### src/rtl/tone_detection.sv
// -----------------------------------------------------------------------------
// tone_detection
//
// Purpose:
//   Converts the five band-pass comparator outputs into a confirmed junction
//   command. Every input is synchronised and edge-detected; rising edges are
//   counted per channel over fixed-length windows. At each window end, every
//   channel is qualified against an edge-count band. A single direction tone
//   that stays qualified for CONFIRM_WINDOWS consecutive windows raises tdEn
//   and sets the direction code on tdDir.
//
// Ports:
//   clk        in   system clock
//   rst        in   synchronous, active-high reset
//   bp1..bp5   in   asynchronous comparator outputs
//                   (STRAIGHT, LEFT, RIGHT, BACK, HOLD/cancel)
//   tdEn       out  confirmed junction command valid (registered)
//   tdDir      out  direction code 00 STRAIGHT, 01 LEFT, 10 RIGHT, 11 BACK
//   toneValid  out  per-window qualification, bit i-1 belongs to bpi
// -----------------------------------------------------------------------------
module tone_detection #(
  parameter int WINDOW_CYCLES   = 500_000,
  parameter int MIN_EDGES       = 8,
  parameter int MAX_EDGES       = 200,
  parameter int CONFIRM_WINDOWS = 3
) (
  input  logic       clk,
  input  logic       rst,
  input  logic       bp1,
  input  logic       bp2,
  input  logic       bp3,
  input  logic       bp4,
  input  logic       bp5,
  output logic       tdEn,
  output logic [1:0] tdDir,
  output logic [4:0] toneValid
);

  localparam int NUM_CH   = 5;
  localparam int WIN_W    = (WINDOW_CYCLES > 1) ? $clog2(WINDOW_CYCLES) : 1;
  localparam int STREAK_W = (CONFIRM_WINDOWS > 0) ? $clog2(CONFIRM_WINDOWS + 1) : 1;

  localparam logic [WIN_W-1:0]    WIN_LAST   = WIN_W'(WINDOW_CYCLES - 1);
  localparam logic [STREAK_W-1:0] STREAK_MAX = STREAK_W'(CONFIRM_WINDOWS);

  // The window total (count + final-cycle edge) can reach 256, so the
  // qualification bounds are compared at 9 bits and clamped to that range.
  localparam int MIN_CLAMP = (MIN_EDGES > 256) ? 256 : ((MIN_EDGES < 0) ? 0 : MIN_EDGES);
  localparam int MAX_CLAMP = (MAX_EDGES > 256) ? 256 : ((MAX_EDGES < 0) ? 0 : MAX_EDGES);
  localparam logic [8:0] MIN_L = 9'(MIN_CLAMP);
  localparam logic [8:0] MAX_L = 9'(MAX_CLAMP);

  // ---------------------------------------------------------------------------
  // Input synchronisers and rising-edge detection
  // ---------------------------------------------------------------------------
  logic [NUM_CH-1:0] bp_raw;
  logic [NUM_CH-1:0] sync1_q;
  logic [NUM_CH-1:0] sync2_q;
  logic [NUM_CH-1:0] sync3_q;
  logic [NUM_CH-1:0] rise;

  assign bp_raw = {bp5, bp4, bp3, bp2, bp1};

  generate
    for (genvar gi = 0; gi < NUM_CH; gi++) begin : g_sync
      always_ff @(posedge clk) begin
        if (rst) begin
          sync1_q[gi] <= 1'b0;
          sync2_q[gi] <= 1'b0;
          sync3_q[gi] <= 1'b0;
        end else begin
          sync1_q[gi] <= bp_raw[gi];
          sync2_q[gi] <= sync1_q[gi];
          sync3_q[gi] <= sync2_q[gi];
        end
      end

      // sync3 only exists to give a clean previous value for edge detection.
      assign rise[gi] = sync2_q[gi] & ~sync3_q[gi];
    end
  endgenerate

  // ---------------------------------------------------------------------------
  // Shared window counter
  // ---------------------------------------------------------------------------
  logic [WIN_W-1:0] win_cnt_q;
  logic             win_end;

  assign win_end = (win_cnt_q == WIN_LAST);

  always_ff @(posedge clk) begin
    if (rst) begin
      win_cnt_q <= '0;
    end else if (win_end) begin
      win_cnt_q <= '0;
    end else begin
      win_cnt_q <= win_cnt_q + WIN_W'(1);
    end
  end

  // ---------------------------------------------------------------------------
  // Per-channel saturating edge counters and window qualification
  // ---------------------------------------------------------------------------
  logic [7:0]        cnt_q [NUM_CH];
  logic [NUM_CH-1:0] valid_now;

  generate
    for (genvar gi = 0; gi < NUM_CH; gi++) begin : g_count
      logic [8:0] total;

      // An edge seen in the window's last cycle still belongs to the closing
      // window, so it is added here rather than into the cleared counter.
      assign total         = {1'b0, cnt_q[gi]} + {8'd0, rise[gi]};
      assign valid_now[gi] = (total >= MIN_L) && (total <= MAX_L);

      always_ff @(posedge clk) begin
        if (rst) begin
          cnt_q[gi] <= 8'd0;
        end else if (win_end) begin
          cnt_q[gi] <= 8'd0;
        end else if (rise[gi] && (cnt_q[gi] != 8'hFF)) begin
          cnt_q[gi] <= cnt_q[gi] + 8'd1;
        end
      end
    end
  endgenerate

  // ---------------------------------------------------------------------------
  // Direction decode: exactly one of the four direction channels qualified
  // ---------------------------------------------------------------------------
  logic [3:0] dir_vec;
  logic       dir_single;
  logic [1:0] dir_code;

  assign dir_vec    = valid_now[3:0];
  // Non-zero and a power of two means exactly one bit set.
  assign dir_single = (dir_vec != 4'd0) && ((dir_vec & (dir_vec - 4'd1)) == 4'd0);

  always_comb begin
    dir_code = 2'd0;
    unique case (dir_vec)
      4'b0010: dir_code = 2'd1;
      4'b0100: dir_code = 2'd2;
      4'b1000: dir_code = 2'd3;
      default: dir_code = 2'd0;
    endcase
  end

  // ---------------------------------------------------------------------------
  // Confirmation state and registered outputs
  // ---------------------------------------------------------------------------
  logic [1:0]          cand_q,   cand_d;
  logic [STREAK_W-1:0] streak_q, streak_d;
  logic                en_q,     en_d;
  logic [1:0]          dir_q,    dir_d;
  logic [NUM_CH-1:0]   tv_q,     tv_d;

  always_comb begin
    cand_d   = cand_q;
    streak_d = streak_q;
    en_d     = en_q;
    dir_d    = dir_q;
    tv_d     = tv_q;

    if (win_end) begin
      tv_d = valid_now;

      if (valid_now[4]) begin
        // The HOLD tone cancels any pending or confirmed command.
        streak_d = '0;
      end else if (dir_single) begin
        if ((dir_code == cand_q) && (streak_q != '0)) begin
          streak_d = (streak_q == STREAK_MAX) ? STREAK_MAX : (streak_q + STREAK_W'(1));
        end else begin
          cand_d   = dir_code;
          streak_d = STREAK_W'(1);
        end
      end else begin
        streak_d = '0;
      end

      // tdDir is only loaded together with a rising or continuing tdEn, so
      // it keeps the last confirmed direction while tdEn is low.
      if (streak_d == STREAK_MAX) begin
        en_d  = 1'b1;
        dir_d = cand_d;
      end else begin
        en_d  = 1'b0;
      end
    end
  end

  always_ff @(posedge clk) begin
    if (rst) begin
      cand_q   <= 2'd0;
      streak_q <= '0;
      en_q     <= 1'b0;
      dir_q    <= 2'd0;
      tv_q     <= '0;
    end else begin
      cand_q   <= cand_d;
      streak_q <= streak_d;
      en_q     <= en_d;
      dir_q    <= dir_d;
      tv_q     <= tv_d;
    end
  end

  assign tdEn      = en_q;
  assign tdDir     = dir_q;
  assign toneValid = tv_q;

endmodule

### config.mk
export PLATFORM = ihp-sg13g2
export DESIGN_NAME = tone_detection
export DESIGN_NICKNAME = d
export VERILOG_FILES = /design/src/rtl/tone_detection.sv
export SDC_FILE = /design/constraint.sdc
export NUM_CORES = 1
export LEC_CHECK = 0
export BUFFER_PORTS_ARGS = -buffer_cell sg13g2_buf_2
export CELL_PAD_IN_SITES_DETAIL_PLACEMENT = 2
export CELL_PAD_IN_SITES_GLOBAL_PLACEMENT = 2
export CORE_UTILIZATION = 45
export DETAILED_ROUTE_END_ITERATION = 12
export PLACE_DENSITY = 0.95
export SLEW_MARGIN = 20
export SYNTH_ARGS = -nofsm -noshare
export SYNTH_HDL_FRONTEND = slang
export SYNTH_SLANG_ARGS = --single-unit
### constraint.sdc
create_clock -name clk -period 2.6 [get_ports clk]
set_input_delay 0.26 -clock clk [delete_from_list [all_inputs] [get_ports clk]]
set_output_delay 0.26 -clock clk [all_outputs]
set_load 0.05 [all_outputs]
### ihp-sg13g2_excerpts/config.mk
# From ihp-sg13g2/config.mk (excerpt)
# A value set with ?= is a default, which the design's own settings replace.
export DONT_USE_CELLS += \
sg13g2_lgcp_1 \
sg13g2_sighold \
sg13g2_slgcp_1 \
sg13g2_dfrbp_2
export CORE_MARGIN ?= 17.5
export PLACE_DENSITY ?= 0.65
export MIN_ROUTING_LAYER    ?= Metal2
export MAX_ROUTING_LAYER    ?= Metal5
### ihp-sg13g2_excerpts/tech.lef
# From ihp-sg13g2/lef/sg13g2_tech.lef (excerpt)
LAYER Metal1
  TYPE ROUTING ;
  DIRECTION HORIZONTAL ;
  PITCH 0.42 ;
  WIDTH 0.16 ;
END Metal1
LAYER Metal2
  TYPE ROUTING ;
  DIRECTION VERTICAL ;
  PITCH 0.48 ;
  WIDTH 0.20 ;
END Metal2
LAYER Metal3
  TYPE ROUTING ;
  DIRECTION HORIZONTAL ;
  PITCH 0.42 ;
  WIDTH 0.20 ;
END Metal3
LAYER Metal4
  TYPE ROUTING ;
  DIRECTION VERTICAL ;
  PITCH 0.48 ;
  WIDTH 0.20 ;
END Metal4
LAYER Metal5
  TYPE ROUTING ;
  DIRECTION HORIZONTAL ;
  PITCH 0.42 ;
  WIDTH 0.20 ;
END Metal5
# From ihp-sg13g2/lef/sg13g2_stdcell.lef (excerpt)
SITE CoreSite
  CLASS CORE ;
  SIZE 0.48 BY 3.78 ;
END CoreSite
### ihp-sg13g2_excerpts/setRC.tcl
# From ihp-sg13g2/setRC.tcl (excerpt)
# Resistance in kohm and capacitance in pF, per um of wire. Final timing uses extracted values instead.
set_layer_rc -layer Metal2 -resistance 2.53519E-03 -capacitance 1.69121E-04
set_layer_rc -layer Metal3 -resistance 1.54329E-03 -capacitance 1.82832E-04
set_layer_rc -layer Metal4 -resistance 6.31424E-04 -capacitance 1.66454E-04
set_layer_rc -layer Metal5 -resistance 6.84051E-04 -capacitance 8.57431E-05
set_wire_rc -signal -resistance 2.07259E-03 -capacitance 1.73072E-04
set_wire_rc -clock -resistance 2.48603E-03 -capacitance 1.44812E-04
### ihp-sg13g2_excerpts/cells.lib
/* An excerpt, not the whole library; the values are those that the flow read. Cells: for some kinds
   of gate, the type with the most instances after synthesis of the first run. Some cells of the
   worst setup path after layout of the first run are included. Delay tables are given for some arcs
   of that path, cut to the rows and columns near its slews and loads. Where several tables fit an
   arc's edges, the slowest sets its delay; tables that set no delay on this path are left out.
   Further tables are examples, with their first few index points only. Everything else is left out.
   */
/* ihp-sg13g2/lib/sg13g2_stdcell_typ_1p20V_25C.lib */
library (sg13g2_stdcell_typ_1p20V_25C) {
  delay_model : table_lookup;
  capacitive_load_unit (1,pf);
  leakage_power_unit : "1pW";
  time_unit : "1ns";
  voltage_unit : "1V";
  nom_temperature : 25;
  nom_voltage : 1.2;
  operating_conditions (sg13g2_stdcell_typ_1p20V_25C) {
    process : 1;
    temperature : 25;
    voltage : 1.2;
  }
  lu_table_template (TIMING_DELAY_7x7ds1) {
    variable_1 : input_net_transition;
    variable_2 : total_output_net_capacitance;
  }
  power_lut_template (passive_POWER_7x1ds1) {
    variable_1 : input_transition_time;
  }
  cell (sg13g2_a21oi_1) {
    area : 9.072;
    cell_leakage_power : 114.477;
    pin (Y) {
      direction : "output";
      function : "!((A1*A2)+B1)";
      timing () {
        related_pin : "A1";
        timing_sense : negative_unate;
        timing_type : combinational;
        cell_rise (TIMING_DELAY_7x7ds1) {
          index_1 ("0.0966, 0.174");
          index_2 ("0.001, 0.0234");
          values ( \
            "0.0726478, 0.211162", \
            "0.0867366, 0.238452" \
          );
        }
      }
    }
    pin (A1) {
      direction : "input";
      capacitance : 0.00301392;
    }
    pin (A2) {
      direction : "input";
      capacitance : 0.00304949;
    }
    pin (B1) {
      direction : "input";
      capacitance : 0.00287829;
    }
  }
  cell (sg13g2_dfrbpq_1) {
    area : 48.9888;
    cell_leakage_power : 510.516;
    pin (Q) {
      direction : "output";
      function : "IQ";
      timing () {
        related_pin : "CLK";
        timing_sense : non_unate;
        timing_type : rising_edge;
        cell_rise (TIMING_DELAY_7x7ds1) {
          index_1 ("0.0186, 0.0966");
          index_2 ("0.001, 0.0234");
          values ( \
            "0.156312, 0.221556", \
            "0.193883, 0.259702" \
          );
        }
      }
    }
    pin (CLK) {
      direction : "input";
      capacitance : 0.00276968;
      internal_power () {
        rise_power (passive_POWER_7x1ds1) {
          index_1 ("0.0186, 0.0966, 0.174");
          values ( \
            "0.0110468, 0.0106605, 0.0106869" \
          );
        }
      }
    }
    pin (D) {
      direction : "input";
      capacitance : 0.00141962;
    }
    pin (RESET_B) {
      direction : "input";
      capacitance : 0.00508666;
    }
    ff (IQ,IQN) {
      clear : "RESET_B'";
      clocked_on : "CLK";
      next_state : "D";
    }
  }
  cell (sg13g2_mux2_1) {
    area : 18.144;
    pin (X) {
      direction : "output";
      function : "(!S*A0)+(S*A1)";
      timing () {
        related_pin : "S";
        timing_sense : negative_unate;
        timing_type : combinational;
        when : "(A0 * !A1)";
        cell_rise (TIMING_DELAY_7x7ds1) {
          index_1 ("0.174, 0.3294");
          index_2 ("0.001, 0.0234");
          values ( \
            "0.169573, 0.238893", \
            "0.198968, 0.268352" \
          );
        }
      }
    }
    pin (A0) {
      direction : "input";
      capacitance : 0.00278055;
    }
    pin (A1) {
      direction : "input";
      capacitance : 0.00288461;
    }
    pin (S) {
      direction : "input";
      capacitance : 0.00505031;
    }
  }
  cell (sg13g2_nand2_1) {
    area : 7.2576;
    cell_leakage_power : 81.2456;
    pin (Y) {
      direction : "output";
      function : "!(A*B)";
    }
    pin (A) {
      direction : "input";
      capacitance : 0.00288593;
    }
    pin (B) {
      direction : "input";
      capacitance : 0.00297812;
    }
  }
  cell (sg13g2_nand2b_1) {
    area : 9.072;
    pin (Y) {
      direction : "output";
      function : "!(!A_N*B)";
      timing () {
        related_pin : "A_N";
        timing_sense : positive_unate;
        timing_type : combinational;
        cell_fall (TIMING_DELAY_7x7ds1) {
          index_1 ("0.0966, 0.174");
          index_2 ("0.001, 0.0234, 0.039");
          values ( \
            "0.0948581, 0.191487, 0.25572", \
            "0.11484, 0.211766, 0.276001" \
          );
        }
      }
    }
    pin (A_N) {
      direction : "input";
      capacitance : 0.00224218;
    }
    pin (B) {
      direction : "input";
      capacitance : 0.00302537;
    }
  }
  cell (sg13g2_nor2_1) {
    area : 7.2576;
    cell_leakage_power : 82.9235;
    pin (Y) {
      direction : "output";
      function : "!(A+B)";
    }
    pin (A) {
      direction : "input";
      capacitance : 0.00304068;
    }
    pin (B) {
      direction : "input";
      capacitance : 0.00291906;
    }
  }
  cell (sg13g2_xor2_1) {
    area : 14.5152;
    cell_leakage_power : 184.817;
    pin (X) {
      direction : "output";
      function : "(A^B)";
    }
    pin (A) {
      direction : "input";
      capacitance : 0.00574527;
    }
    pin (B) {
      direction : "input";
      capacitance : 0.00513561;
    }
  }
}
---- After elaboration in Yosys (flattened, before gate mapping) ----
Memory sizes are Yosys's and may differ from the RTL's.
Index checks and enable logic that the tools add are counted.
storage, ports and cells
  register bits after elaboration ......... 46
  bits in writable memories ............... 40
  bits of input ports ..................... 7
  output and inout bits ................... 8
  logic and storage cells ................. 140
  memories kept ........................... 1
cells by class
  add/sub/neg operators ................... 13
  order comparisons ....................... 10
  eq/ne operators ......................... 12
  muxes and demuxes ....................... 45
  bitwise logic cells ..................... 21
  reduce and logical (&&, ||, !) cells .... 17
memory list
  name   words  width  rd ports  clocked after memory_dff  wr ports  RTL line  source
  cnt_q  5      8      5         0                         5         104       logic [7:0] cnt_q [NUM_CH];
operators by type and width
  cell                                                                                 count
  8-bit two-way mux                                                                    10
  8-bit by 1-bit adder with 9-bit output                                               5
  9-bit by 4-bit greater-or-equal comparator with 1-bit output, second input constant  5
  9-bit by 8-bit <= comparator with 1-bit output, second input constant                5
  8-bit by 1-bit adder with 8-bit output, second input constant                        5
  8-bit inequality test, second input constant                                         5
  1-bit two-way mux                                                                    26
  19-bit by 1-bit adder with 19-bit output, second input constant                      1
  19-bit equality test, second input constant                                          1
  2-bit two-way mux                                                                    8
  1-bit logical AND                                                                    12
  1-bit OR                                                                             10
  2-bit case mux with 3 select lines                                                   1
  1-bit bitwise AND                                                                    5
  1-bit NOT                                                                            5
  4-bit bitwise AND                                                                    1
  2-bit equality test, second input constant                                           2
  4-bit by 2-bit equality test with 1-bit output, second input constant                1
  4-bit by 3-bit equality test with 1-bit output, second input constant                1
  4-bit equality test, second input constant                                           1
  4-bit zero test                                                                      1
  4-bit nonzero test                                                                   1
  4-bit by 1-bit subtractor with 4-bit output, second input constant                   1
  2-bit by 1-bit adder with 2-bit output, second input constant                        1
  4 further kinds                                                                      4

---- Logic depth before layout (Yosys ltp) ----
Gate-level depths: netlist of the first run.
  depth after elaboration ................. 15
  gate-level depth with buffers ........... 11
  depth with buffers taken out ............ 9

---- Worst setup path before layout of the first run ----
No wires, ideal clock.
  kind .................................... register -> register
  start ................................... reg win_cnt_q[0]
  end ..................................... reg win_cnt_q[17]
  setup time .............................. 120 ps
  arrival time ............................ 1473 ps
  data required time ...................... 2480 ps
  path slack .............................. 1007 ps
  cell stages (with the launch flop) ...... 11
  path buffers ............................ 1
  period minus slack after synthesis ...... 1593 ps
  cells stage by stage .................... dfrbpq_1 -> nand4_1 -> nor2_2 -> and2_1 -> buf_4 -> nand4_1 -> nor3_2 -> and4_2 -> nand2_2 -> xor2_1 -> nor2_2
on the way
  word-level cells in the longest chain between the ends .. 2
  elaborated cells on any way between the ends .. 3
  classes of those cells .................. 1 x add/sub; 1 x eq/ne; 1 x reduce/logical
ends and longest elaborated chain
  element                                                                                           RTL line  source
  start: declaration                                                                                86        logic [WIN_W-1:0] win_cnt_q;
  start signal: assignment                                                                          97        win_cnt_q <= win_cnt_q + WIN_W'(1);
  parallel branches: the longest is 2 deep, another holds 19-bit by 1-bit adder with 19-bit output  --
Parallel ways; which one is timed is not known.
A chain may end at the register's enable or synchronous reset.

---- Cells and area after synthesis of the first run, for the excerpt's cell types ----
instances and area
  library cell      count  area (µm²)
  dfrbpq_1          86     4213.0
  nor2_1            82     595.1
  nand2_1           37     268.5
  xor2_1            29     420.9
  a21oi_1           20     181.4
  nand2b_1          11     99.8
  mux2_1            2      36.3
  other types (27)  182    1806.8
  all cells         449    7622.0

---- Slew, load and delay along the final worst setup path of the first run ----
With extracted wires. A load is pins plus wire; the timer also models wire resistance, so a delay can differ from the table's value at that load.
start of the path
  kind .................................... register -> register
  launch clock arrival .................... 0.3449 ns
arcs
  library cell  arc       edges         input wire delay (ns)  input slew (ns)  output load (pF)  cell delay (ns)  output arrival (ns)
  dfrbpq_1      CLK to Q  rise to rise  0.0000                 0.0367           0.0222            0.2268           0.5717
  nand3_1       A to Y    rise to fall  0.0001                 0.0970           0.0169            0.1740           0.7458
  nand2b_1      A_N to Y  fall to fall  0.0002                 0.1637           0.0047            0.1282           0.8742
  a22oi_1       A1 to Y   fall to rise  0.0000                 0.0509           0.0360            0.2720           1.1462
  nor2b_1       B_N to Y  rise to rise  0.0006                 0.3267           0.0214            0.2778           1.4246
  a22oi_1       A2 to Y   rise to fall  0.0004                 0.2194           0.0149            0.1828           1.6077
  a21oi_1       A1 to Y   fall to rise  0.0003                 0.1314           0.0194            0.1973           1.8053
  nand3_1       B to Y    rise to fall  0.0004                 0.1878           0.0191            0.2281           2.0338
  mux2_1        S to X    fall to rise  0.0002                 0.1911           0.0059            0.1881           2.2221
at the end point
  arrival time ............................ 2.2222 ns
  data required time ...................... 2.8240 ns
  path slack .............................. 0.6019 ns

==> metrics list, run 1 <==
- Status: finished with violations
* Violations in the final reports: max-fanout violations
- For this configuration, the core starts out at a cell density of 0.4576.
* Die Span X: 165.1 µm
- After synthesis the netlist holds a flip-flop and latch count of 86.
- In this run the worst path has a maximum fanout of 7.
- The count of nets left with antenna violations once routing finished came out at 0.
* Syn_area_per_cell: 16.98 µm²
- Filler instances: 1,051
* Number of hold-repair buffers added at the cts stage: 0
- Along the worst hold path, the cell count comes to 2.
- Post-route cell area: 8765 µm²
- Worst Hold Endpoint: sync1_q[4]
- Final non-filler cell total: 570
- The synthesized design spends more area on one cell type than any other, namely dfrbpq_1.
- Launching element type of the critical path: flop
- In this run the static leakage power is 514.2 nW.
* Count of final hold-check violations: 0
- Post-cts gate resize count: 0
- Antenna fix cells: 0
- Highest Clock Rate: 500.5 MHz
- Routability Congestion: 0.4355
- Post-synth top area share: 0.5527
- TritonCTS built the clock tree.
- Of the available clock period, the critical path in the final layout requires 0.7685.
- The cell sitting at the root of the clock tree is a buf_4.
- The multi-input combinational cells in the finished layout cover a total of 3182 µm².
* Clock Sink Count: 86
- Clock-pin slew was measured on the worst setup and hold paths at 0.04 ns.
* Die height: 165.1 µm
* Beginning of the worst register-to-register path: cnt_q[1][0]
* Slack of the critical path: 0.6019 ns
- Storage cell area: 4213 µm²
- For the worst flop-to-flop path, the logic depth is 8.
- TritonCTS created 17 clock buffers.
- Most area-consuming cells after synthesis: dfrbpq_1, nor2_1, xor2_1
- Share of the core filled with cells in the final layout: 0.5263
- Tracing the worst setup path back leads to its startpoint at cnt_q[1][0].
- Transition time at the pin with the least slew margin: 0.3482 ns
- CP Capture Type: flop
* Worst Setup Slack post-DPL: 0.7159 ns
- The floorplan has 34 rows.
- Number of max-fanout violations in the final report: 1
- Max cap viols: 0
- The share of the Yosys chip area taken by registers is 0.5527.
* Crit Path Class: reg -> reg
* Number of antenna violations at the first check in global routing: 0
- In this run the cell area of the synthesized design comes to 7622 µm².
- After synthesis, the netlist uses 34 different library cells.
- Required time at the worst-slack endpoint: 2.82 ns
- The first TritonRoute pass finished after 4 iterations.
- Arrival time of the worst setup path: 2.22 ns
- Across all layers, the routed design uses 3,319 vias.
- Cell count after placement: 543
- Setup TNS Final: 0 ns
- Maximum clock insertion buffer count: 2
* Vias in the first global route: 3,626
- Time the worst path needs with I/O delays and setup: 1.998 ns
- # IOs: 15
* Post-Syn Instances: 449
* Primary FF master, synth: dfrbpq_1
- Detail Placement HPWL: 9517 µm
- For this run, the post-layout net count is 569.
- FF-to-FF setup slack: 0.60 ns
- Setup repair after global routing missed its margin: no
- Drt first-iter violations: 224
- In the global route stage, overall resource usage came out at 0.08024.
- Total die area: 27,270 µm²
* Post-DP Area: 8319 µm²
- Leading cell types in the layout, fill and taps excluded: dfrbpq_1, tiehi, nor2_1
- Synth-to-layout area growth: 15.00%
- The region available for standard cell placement spans 16,660 µm².
* Pin count of the biggest net entering global routing: 17
* Average via count per standard cell: 5.823
* First-pass GRT wire length: 24,470 µm
- The endpoint identified for the worst register-to-register timing path is tdDir[0].
- Final max-slew violation count: 0
- # DRC: 0
* Warnings from Yosys: 1
- Share of post-route cells with drive strength above 1: 0.06667
- Number of levels in the clock H-tree: 4
- The path class of the tightest hold or removal check is in -> reg.
- Congestion Overflow GR: 0
* Worst rel slew slack: 0.8611
- After detailed routing, the average wire length per cell comes to 26.00 µm.
- Clock latency on the worst-skew pair, taken at its later pin, is 0.35 ns.
* Post CTS Setup Buffer Count: 0
- Tapcells: 0
* Wire length reported by the detailed router: 14,820 µm
* Peak supply drop: 0.008461 V
* Pwr Density: 312.3 nW/µm²
* Final setup skew: 0.009898 ns
- Final setup violating endpoints: 0
- Number of buffers inserted by port buffering: 14
- The worst hold path begins at bp5.
## how the worst max path moves through the flow
| stage | endpoint |
|---|---|
| 6_report | tdDir[0] |
| 5_1_grt | tdDir[0] |
| 4_1_cts | tdDir[0] |
| 3_5_place_dp | tdDir[0] |
| 3_3_place_gp | tdDir[0] |
| 2_1_floorplan | win_cnt_q[17] |
## layout make-up
class                      instances  share of cell area
tie                               86             0.07121
sequential                        86              0.4806
timing repair buffer              28             0.02608
clock buffer                      17             0.04471
inverter                          13            0.008073
clock inverter                    10            0.006210
multi-input combinational        330              0.3631
## per-layer routing
metal / up-vias / wire length [µm] / GRT usage
Metal1: 1681 / - / -
Metal3: 83 / 4991 / 0.09602
Metal4: 0 / 697 / 0.004906
Metal5: - / 0 / 0
Metal2: 1555 / 9130 / 0.2370
## cells in the mapped netlist, types with 3 or more instances
master and count:
dfrbpq_1 86, nor2_1 82, nand2_1 37, nor2b_1 32, xor2_1 29, nand3_1 21
a21oi_1 20, xnor2_1 20, nor3_1 19, buf_1 16, inv_1 13, nand2b_1 11
a22oi_1 8, or2_1 8, and2_1 7, nor4_1 6, nand4_1 5, and3_1 4
nor2_2 3
## state kept, by name (all words and copies together) (netlist names)
name / flops
tdDir: 2
tdEn: 1
win_cnt_q: 19
sync3_q: 5
cand_q: 2
sync1_q: 5
cnt_q: 40
streak_q: 2
toneValid: 5
sync2_q: 5
## through the flow
step / hold slack [ns] / power (mW)
after floorplan: 0.2464 / 1.880
after global placement: 0.2481 / 1.893
after detailed placement: 0.2551 / 1.897
after CTS: 0.05399 / 2.750
after global routing: 0.02977 / 2.824
final: 0.06820 / 2.737
## cells by family (layout without fill, tap and decap cells)
family | count (synthesis) | in the layout | share of synthesized area
flip-flops | 86 | 86 | 0.5527
AND/OR/NAND/NOR | 246 | 246 | 0.2766
AO/OA/AOI/OAI | 33 | 33 | 0.04281
other | 1 | 86 | 0.0009522
buffers and inverters | 32 | 68 | 0.02880
XOR/XNOR | 49 | 49 | 0.09331
multiplexers | 2 | 2 | 0.004761
## worst max-delay path: stages, from the launching register on
cell and delay (ns):
dfrbpq_1 0.23, nand3_1 0.17, nand2b_1 0.13, a22oi_1 0.27, nor2b_1 0.28, a22oi_1 0.18, a21oi_1 0.20, nand3_1 0.23
mux2_1 0.19
## where the power goes
group          internal, mW  switching [mW]  total (mW)
Clock                 0.476           0.377       0.854
Combinational        0.0209          0.0447      0.0657
Sequential             1.81         0.00943        1.82
Note: power is estimated with default switching activity, not from simulation.
==> run 2, diff against run 1 <==
--- a/config.mk
+++ b/config.mk
@@ -5,12 +5,13 @@
 export SDC_FILE = /design/constraint.sdc
 export NUM_CORES = 1
 export LEC_CHECK = 0
+export ABC_AREA = 1
 export BUFFER_PORTS_ARGS = -buffer_cell sg13g2_buf_2
 export CELL_PAD_IN_SITES_DETAIL_PLACEMENT = 2
 export CELL_PAD_IN_SITES_GLOBAL_PLACEMENT = 2
-export CORE_UTILIZATION = 45
+export CORE_UTILIZATION = 36
 export DETAILED_ROUTE_END_ITERATION = 12
-export PLACE_DENSITY = 0.95
+export PLACE_DENSITY = 0.86
 export SLEW_MARGIN = 20
 export SYNTH_ARGS = -nofsm -noshare
 export SYNTH_HDL_FRONTEND = slang
==> constraint.sdc (replaced) <==
create_clock -name clk -period 1.8 [get_ports clk]
set_input_delay 0.18 -clock clk [delete_from_list [all_inputs] [get_ports clk]]
set_output_delay 0.18 -clock clk [all_outputs]
set_load 0.05 [all_outputs]
==> run 2 against run 1 <==
Effect of this change:
- the flow still finishes with violations (max-fanout violations)
- count of clock-buffer cells in the layout unchanged
- largest cell class unchanged
- highest routed layer unchanged
- critical endpoint is now win_cnt_q[18]
- clock power increased by 130%
- sequential share of layout area decreased by 4.0 points
- clock skew decreased by 0.0043 ns
- wire length increased by 1.5%
==> metrics list, run 2 <==
* Distinct cell type count of the synthesized netlist: 25 (-26%)
- Post-route cell area: 9566 µm² (+9.1%)
* Primary FF master, synth: dfrbpq_1
- The total clock sinks is 86 (unchanged).
* Maximum clock insertion buffer count: 2 (unchanged)
- By area the synthesized netlist is led by dfrbpq_1, nand2_1, nor2_1.
- Detailed-router iteration count before antenna repair: 4 (unchanged)
- Time the worst path needs with I/O delays and setup: 1.682 ns (-0.3160 ns)
* Required time at the worst-slack endpoint: 1.98 ns (-0.84 ns)
* Most flop-heavy register: cnt_q
* Final setup skew: 0.005643 ns (-0.004256 ns)
- The number of buffers created by CTS was 17 (unchanged).
* Detail Placement HPWL: 11,170 µm (+17%)
* Congestion Overflow GR: 0 (unchanged)
- The number of setup violations in the final report is 0 (unchanged).
- The final-report max-slew violation count is 0 (unchanged).
* Pin count of the biggest net entering global routing: 17 (unchanged)
* Commonest non-fill, non-tap cell in the layout: inv_1
- Path class of the lowest-slack min-delay path: in -> reg
* Biggest registers after layout: cnt_q (40), win_cnt_q (19)
- Tapcells: 0 (unchanged)
- The worst hold margin is 0.03622 ns (-0.03198 ns).
* Violations in the final reports: max-fanout violations
- Number of levels in the clock H-tree: 4 (unchanged)
- Portion of the post-synthesis area used by sequential elements: 0.5390 (-0.01375)
- Number of antenna violations at the first check in global routing: 0 (unchanged)
* Capturing element of the worst setup path: win_cnt_q[18]
* Mean routed wirelength per cell: 21.74 µm (-16%)
- The total routing usage reported by global routing is 0.06283 (-0.01741).
* CTS tree: built
* Status: finished with violations
- Routability Congestion: 0.4563 (+4.8%)
- Arrival time of the worst setup path: 1.86 ns (-0.36 ns)
- The core outline area came to 21,100 µm² (+27%).
- In this run the critical register-to-register path is launched from win_cnt_q[0].
- The number of antenna-violating nets in the routed design came to 0 (unchanged).
- Capture instance of the worst register-to-register path: win_cnt_q[18]
* Post-DP Area: 8598 µm² (+3.4%)
- The wire length reported by the detailed router came to 15,050 µm (+1.5%).
* FF-to-FF setup slack: 0.12 ns (-0.48 ns)
- Root cell of the clock tree: buf_8
- CP Capture Type: flop
* Worst-skew pair later-pin latency: 0.30 ns (-0.05 ns)
- The average size of a mapped cell was 14.37 µm² (-15%).
- The final-report hold violation count is 0 (unchanged).
- The netlist area before placement came to 7816 µm² (+2.5%).
- Post-Syn Instances: 544 (+21%)
- Warnings from Yosys: 1 (unchanged)
* Average via count per standard cell: 5.231 (-10%)
- Synth-to-layout area growth: 22.38%
- Crit Path Class: reg -> reg
- The worst slew margin relative to its limit came to 0.8984 (+0.03727).
* Pwr Density: 504.9 nW/µm² (+62%)
- Drt first-iter violations: 133 (-41%)
- Total die area: 33,250 µm² (+22%)
- Max cap viols: 0 (unchanged)
- nand2_1 is the most common cell in the netlist.
* First-pass GRT wire length: 24,480 µm (about the same)
- Area leader, netlist: dfrbpq_1
- Leading cell types in the layout, fill and taps excluded: inv_1, nand2_1, tiehi
- The maximum clock rate is 594.5 MHz (+19%).
- Post-synth top area share: 0.5390 (-0.01375)
- Number of buffers inserted by port buffering: 14 (unchanged)
- STA classifies the critical path startpoint as a flop.
* Die Span X: 182.4 µm (+10%)
- The number of flip-flops and latches in the synthesized netlist came to 86 (unchanged).
* Total number of vias: 3,620 (+9.1%)
- Number of cells traversed by the worst register-to-register path: 16 (+8)
* Die height: 182.4 µm (+10%)
- Leak pwr: 744.8 nW (+45%)
- Commonest cells in the synthesized netlist: nand2_1, inv_1, dfrbpq_1, nor2_1, o21ai_1
- The critical path starts at win_cnt_q[0].
- Highest net fanout along the worst path: 3 (-4)
* # DRC: 0 (unchanged)
* Row Count: 38 (+12%)
- Clock-pin transition on the worst setup and hold timing paths: 0.03 ns (about the same)
- The largest vdd supply drop is 0.03488 V (+310%).
- The post-layout net count came to 691 (+21%).
- Vias in the first global route: 4,070 (+12%)
* Share of post-route cells with drive strength above 1: 0.08526 (+0.01859)
- The number of antenna diodes is 0 (unchanged).
- Part of the cycle the worst path needs: 0.9345 (+0.1660)
- # IOs: 15 (unchanged)
- The effective utilization at floorplan came to 0.3705 (-0.08714).
- The actual transition at the worst max-transition pin came to 0.2547 ns (-0.09346 ns).
- Number of flip-flops in the largest register: 40 (unchanged)
- Number of max-fanout violations in the final report: 1 (unchanged)
==> run 2: cell types whose count changed in the layout (fill, tap and decap cells not counted), moves of 8 or more <==
cell	previous run	this run
nand2_1	37	89
or2_1	8	0
inv_1	23	96
a21oi_1	20	29
buf_1	14	30
nor2b_1	32	20
o21ai_1	2	38
nand2_2	1	10
xor2_1	29	0
xnor2_1	20	1
buf_8	16	1
buf_16	0	16
==> run 2: worst min path at each step <==
stage | start | end | slack, ns | cells past startpoint
after floorplan | sync2_q[2] | sync3_q[2] | 0.25 | 2
after global placement | sync1_q[3] | sync2_q[3] | 0.25 | 1
after detailed placement | sync1_q[3] | sync2_q[3] | 0.25 | 1
after CTS | bp2 | sync1_q[1] | 0.02 | 2
after global routing | bp5 | sync1_q[4] | 0.02 | 2
final | bp2 | sync1_q[1] | 0.04 | 2
==> run 2: routing by layer <==
| layer | up-vias | GRT usage | wire length, µm |
|---|---|---|---|
| Metal1 | 1998 | - | - |
| Metal2 | 1608 | 0.1721 | 9191 |
| Metal3 | 14 | 0.08880 | 5778 |
| Metal4 | 0 | 0 | 76 |
| Metal5 | - | 0 | 0 |
==> run 2: area by class of cell <==
type | count | area, µm²
clock buffers | 17 | 749.3
inverters | 88 | 482.6
tie cells | 86 | 624.2
repair buffers | 45 | 353.8
multi-input cells | 360 | 3086
fillers | 1418 | 11530
clock inverters | 10 | 54.43
flip-flops and latches | 86 | 4215
==> run 2: timing repair <==
item,4_1_cts,5_1_grt
pin swaps,1,7
setup endpoints to repair,1,19
gates resized for setup,0,11
setup buffers,1,16
hold buffers,0,0
==> run 2: cell families after synthesis <==
logic type	count (synthesis)	share of synthesized area
DFF	86	0.5390
other	1	0.0009285
and+or+nand+nor	289	0.3062
buffers and inverters	97	0.06987
xor gates and xnor gates	1	0.001857
AOI/OAI and AO/OA	70	0.08216
==> run 2: where the power goes <==
group / switching (mW) / internal (mW) / total [mW]
combinational: 0.100 / 0.0599 / 0.160
clock: 0.621 / 1.35 / 1.97
sequential: 0.0338 / 2.67 / 2.70
==> run 2: metrics by stage <==
| stage | std cells | worst slack (ns) | TNS (ns) | util | total power, mW |
|---|---|---|---|---|---|
| final | 692 | 0.1179 | 0 | 0.4534 | 4.830 |
| after global placement | 648 | 0.1436 | 0 | 0.4076 | 2.871 |
| after global routing | 692 | -0.02835 | -0.07250 | 0.4534 | 4.984 |
| after floorplan | 629 | 0.3477 | 0 | - | 2.832 |
| after detailed placement | 648 | 0.01687 | 0 | 0.4076 | 2.881 |
| after CTS | 676 | 0.02961 | 0 | 0.4460 | 4.861 |
==> run 2: worst max-delay path: stages, from the launching register on <==
cell	delay, ns
dfrbpq_2	0.20
nand2_2	0.07
nor2b_2	0.09
nand2_2	0.09
nor2_2	0.09
nand2_2	0.07
nor2b_2	0.07
nand2_2	0.07
nor3_2	0.14
nand2_2	0.08
nor2_2	0.09
nand2_2	0.08
nor3_2	0.11
buf_1	0.12
nand4_1	0.10
nand2_1	0.06
nor2_1	0.05
==> run 3, diff against run 2 <==
--- a/config.mk
+++ b/config.mk
@@ -6,12 +6,13 @@
 export NUM_CORES = 1
 export LEC_CHECK = 0
 export ABC_AREA = 1
-export BUFFER_PORTS_ARGS = -buffer_cell sg13g2_buf_2
 export CELL_PAD_IN_SITES_DETAIL_PLACEMENT = 2
 export CELL_PAD_IN_SITES_GLOBAL_PLACEMENT = 2
-export CORE_UTILIZATION = 36
+export CORE_UTILIZATION = 37
 export DETAILED_ROUTE_END_ITERATION = 12
-export PLACE_DENSITY = 0.86
+export DONT_BUFFER_PORTS = 1
+export HOLD_SLACK_MARGIN = 0.15
+export PLACE_DENSITY = 0.87
 export SLEW_MARGIN = 20
 export SYNTH_ARGS = -nofsm -noshare
 export SYNTH_HDL_FRONTEND = slang
==> run 3 against run 2 <==
Effect of this change:
- the flow finishes with violations (max-fanout violations, negative setup slack)
- flip-flop and latch count stayed put
- worst hold slack improved by 0.18 ns
- global-route usage about the same
- die area is 2.2% lower
- sequential share of layout area down 1.6 points
- setup slack lost 0.43 ns
- wire length rose by 29%
- via count rose by 13%
- first-iteration DRC count up 100%
- total power increased by 1.4%
- cell area rose by 3.8%
- register-to-register slack lost 0.43 ns
- critical endpoint is now win_cnt_q[2]
- largest power group unchanged
==> metrics list, run 3 (same netlist as run 2, synthesis figures left out) <==
- The number of global-route vias before repair is 3,910 (-3.9%).
- From synthesis to final layout, the design area changed by 27.07%.
* Proportion of power drawn by combinational gates: 0.039 (+0.006)
* Total number of vias: 4,092 (+13%)
- The final sum of negative setup slack came to -0.3454 ns (-0.3454 ns).
- The part of the power in the clock network is 0.407 (about the same).
- # DRC: 0 (unchanged)
* Number of levels in the clock H-tree: 4 (unchanged)
- Metal4 wire length: 750 µm (+890%)
- Leaving out fill and tap cells, the most frequent cell in the layout is inv_1.
- The total of buffers placed on input and output ports was 0 (-14).
- The placed wire-length estimate was 10,440 µm (-6.5%).
- Part of the cycle the worst path needs: 1.173 (+0.2380)
- Final setup skew: 0.005621 ns (-0.00002149 ns)
- Starting density of the core: 0.3754 (+0.004907)
- The initial DRC count was 271 (+100%).
- Time the worst path needs with I/O delays and setup: 2.111 ns (+0.4284 ns)
* Clock Sink Count: 86 (unchanged)
- The clock transition at the registers of the reported paths came to 0.03 ns (about the same).
* Total die area: 32,520 µm² (-2.2%)
* Number of max-fanout violations in the final report: 1 (unchanged)
- Root cell of the clock tree: buf_8
* Die height: 180.3 µm (-1.1%)
* Filler instances: 1,399 (-1.3%)
- The actual transition at the worst max-transition pin came to 0.2871 ns (+0.03236 ns).
* Net switching power: 0.8091 mW (+7.1%)
- In the layout the commonest cells are inv_1, nand2_1, tiehi.
- The total routing usage reported by global routing came to 0.06308 (+0.0002498).
* Mean routed wirelength per cell: 26.28 µm (+21%)
- The global route total overflow was 0 (unchanged).
- The worst slew margin relative to its limit was 0.8855 (-0.01291).
- Antenna fix cells: 0 (unchanged)
- STA classifies the critical path endpoint as a flop.
- Metal2 layer wirelength in the final routing: 11,550 µm (+26%)
- Most flop-heavy register: cnt_q
- The sequential power share is 0.554 (-0.006).
- The wire length of the first global-routing pass came to 24,270 µm (-0.85%).
* Row Count: 38 (unchanged)
* CTS tree: built
* Maximum clock insertion buffer count: 2 (unchanged)
- Metal3 Wirelength: 7031 µm (+22%)
- The critical path required time is 1.97 ns (about the same).
* Wire length reported by the detailed router: 19,340 µm (+29%)
- The critical-path maximum fanout came to 3 (unchanged).
- Switching power share of the total: 0.1652 (+0.008895)
- The final-report hold violation count is 0 (unchanged).
* Arrival time of the worst setup path: 2.28 ns (+0.42 ns)
- Pwr Density: 493.0 nW/µm² (-2.4%)
* Share of the core filled with cells in the final layout: 0.4770 (+0.02361)
- Number of CTS-inserted buffers: 17 (unchanged)
- Max cap viols: 0 (unchanged)
* Peak supply drop: 0.01598 V (-54%)
* Internal power contribution: 4.086 mW (+0.31%)
- The post-layout net count is 735 (+6.4%).
* Share of post-route cells with drive strength above 1: 0.06658 (-0.01868)
- The final weighted congestion in routability-driven placement came to 0.4621 (+1.3%).
- The maximum clock rate is 473.8 MHz (-20%).
* Setup repair after global routing missed its margin: yes
* Final setup violating endpoints: 2 (+2)
- The core outline area came to 20,820 µm² (-1.3%).
- Post-route cell area: 9932 µm² (+3.8%)
- The I/O pin count was 15 (unchanged).
* Post-DP Area: 8450 µm² (-1.7%)
* Slack of the critical path: -0.3106 ns (-0.4284 ns)
- The flow ran to the end, but the final reports show violations.
- The standby leakage power was 708.3 nW (-4.9%).
- FF-to-FF setup slack: -0.31 ns (-0.43 ns)
* Detailed-router iteration count before antenna repair: 5 (+1)
- Launching element type of the critical path: flop
- Number of antenna violations at the first check in global routing: 0 (unchanged)
- The die width came to 180.3 µm (-1.1%).
* Tapcells: 0 (unchanged)
- The worst setup path is of the reg -> reg kind.
- The flip-flop count of the largest register, all copies and words added is 40 (unchanged).
* Biggest registers after layout: cnt_q (40), win_cnt_q (19)
- Worst-skew pair later-pin latency: 0.30 ns (about the same)
* Average via count per standard cell: 5.560 (+6.3%)
- The number of antenna-violating nets in the routed design is 0 (unchanged).
- Final max-slew violation count: 0 (unchanged)
* Violations in the final reports: max-fanout violations, negative setup slack
* Pin count of the biggest net entering global routing: 22 (+5)
- The min-delay analysis places its worst path in the category in -> reg.
[run 3: metrics by stage]
| stage | power (mW) | setup WS, ns | instances | hold slack (ns) |
|---|---|---|---|---|
| floorplan | 2.832 | 0.3477 | 629 | 0.2461 |
| global placement | 2.857 | 0.1698 | 631 | 0.2416 |
| detailed placement | 2.869 | 0.05851 | 631 | 0.2480 |
| CTS | 4.877 | 0.01072 | 664 | 0.2098 |
| global route | 5.035 | -0.4612 | 736 | 0.2350 |
| finish | 4.896 | -0.3106 | 736 | 0.2184 |
[run 3: worst max-delay path, stage by stage (launching register included)]
cell and delay [ns]:
dfrbpq_2 0.19, nand2_2 0.06, nor2b_2 0.09, buf_1 0.10, buf_1 0.07, buf_1 0.06
buf_1 0.11, buf_1 0.14, buf_1 0.11, buf_1 0.09, buf_1 0.10, buf_1 0.07
buf_1 0.06, buf_1 0.06, buf_1 0.09, buf_1 0.07, buf_1 0.06, buf_1 0.08
buf_1 0.08, buf_1 0.07, buf_1 0.08, buf_1 0.08, nor3_2 0.05
[run 3: metal layers]
layer / global-route usage / vias to the layer above / share of wire
Metal5: 0 / - / 0.00041
Metal3: 0.08654 / 91 / 0.36
Metal1: - / 2078 / -
Metal2: 0.1766 / 1921 / 0.60
Metal4: 0 / 2 / 0.039
[run 3: layout make-up]
cell class                      instances  area (µm²)  share of cell area
Tie cell                               86       624.2             0.06284
Sequential cell                        86        4217              0.4246
Inverter                               88       482.6             0.04859
Timing Repair Buffer                   89       704.0             0.07088
Multi-Input combinational cell        360        3101              0.3122
Clock inverter                         10       54.43            0.005480
Clock buffer                           17       749.3             0.07545
[run 3: path summary, 6_finish.rpt]
check,from,end,cells after the start
worst min register to register,sync1_q[1],sync2_q[1],1
worst min-delay path,rst,cnt_q[4][4],4
worst max-delay path,win_cnt_q[1],win_cnt_q[2],22
worst max register to register,win_cnt_q[1],win_cnt_q[2],22
[run 3: power groups by stage]
| stage | sequential [mW] | combinational (mW) | clock [mW] |
|---|---|---|---|
| floorplan | 2.72 | 0.117 | 0 |
| global placement | 2.72 | 0.135 | 0 |
| detailed placement | 2.73 | 0.141 | 0 |
| CTS | 2.70 | 0.156 | 2.02 |
| global route | 2.72 | 0.217 | 2.10 |
| finish | 2.71 | 0.192 | 1.99 |
[run 3: timing repair]
action	4_1_cts	5_1_grt
resized for setup	0	14
hold buffers	6	0
setup buffers	0	69
endpoints found under the hold margin	23	0
endpoints found under the setup margin	0	15
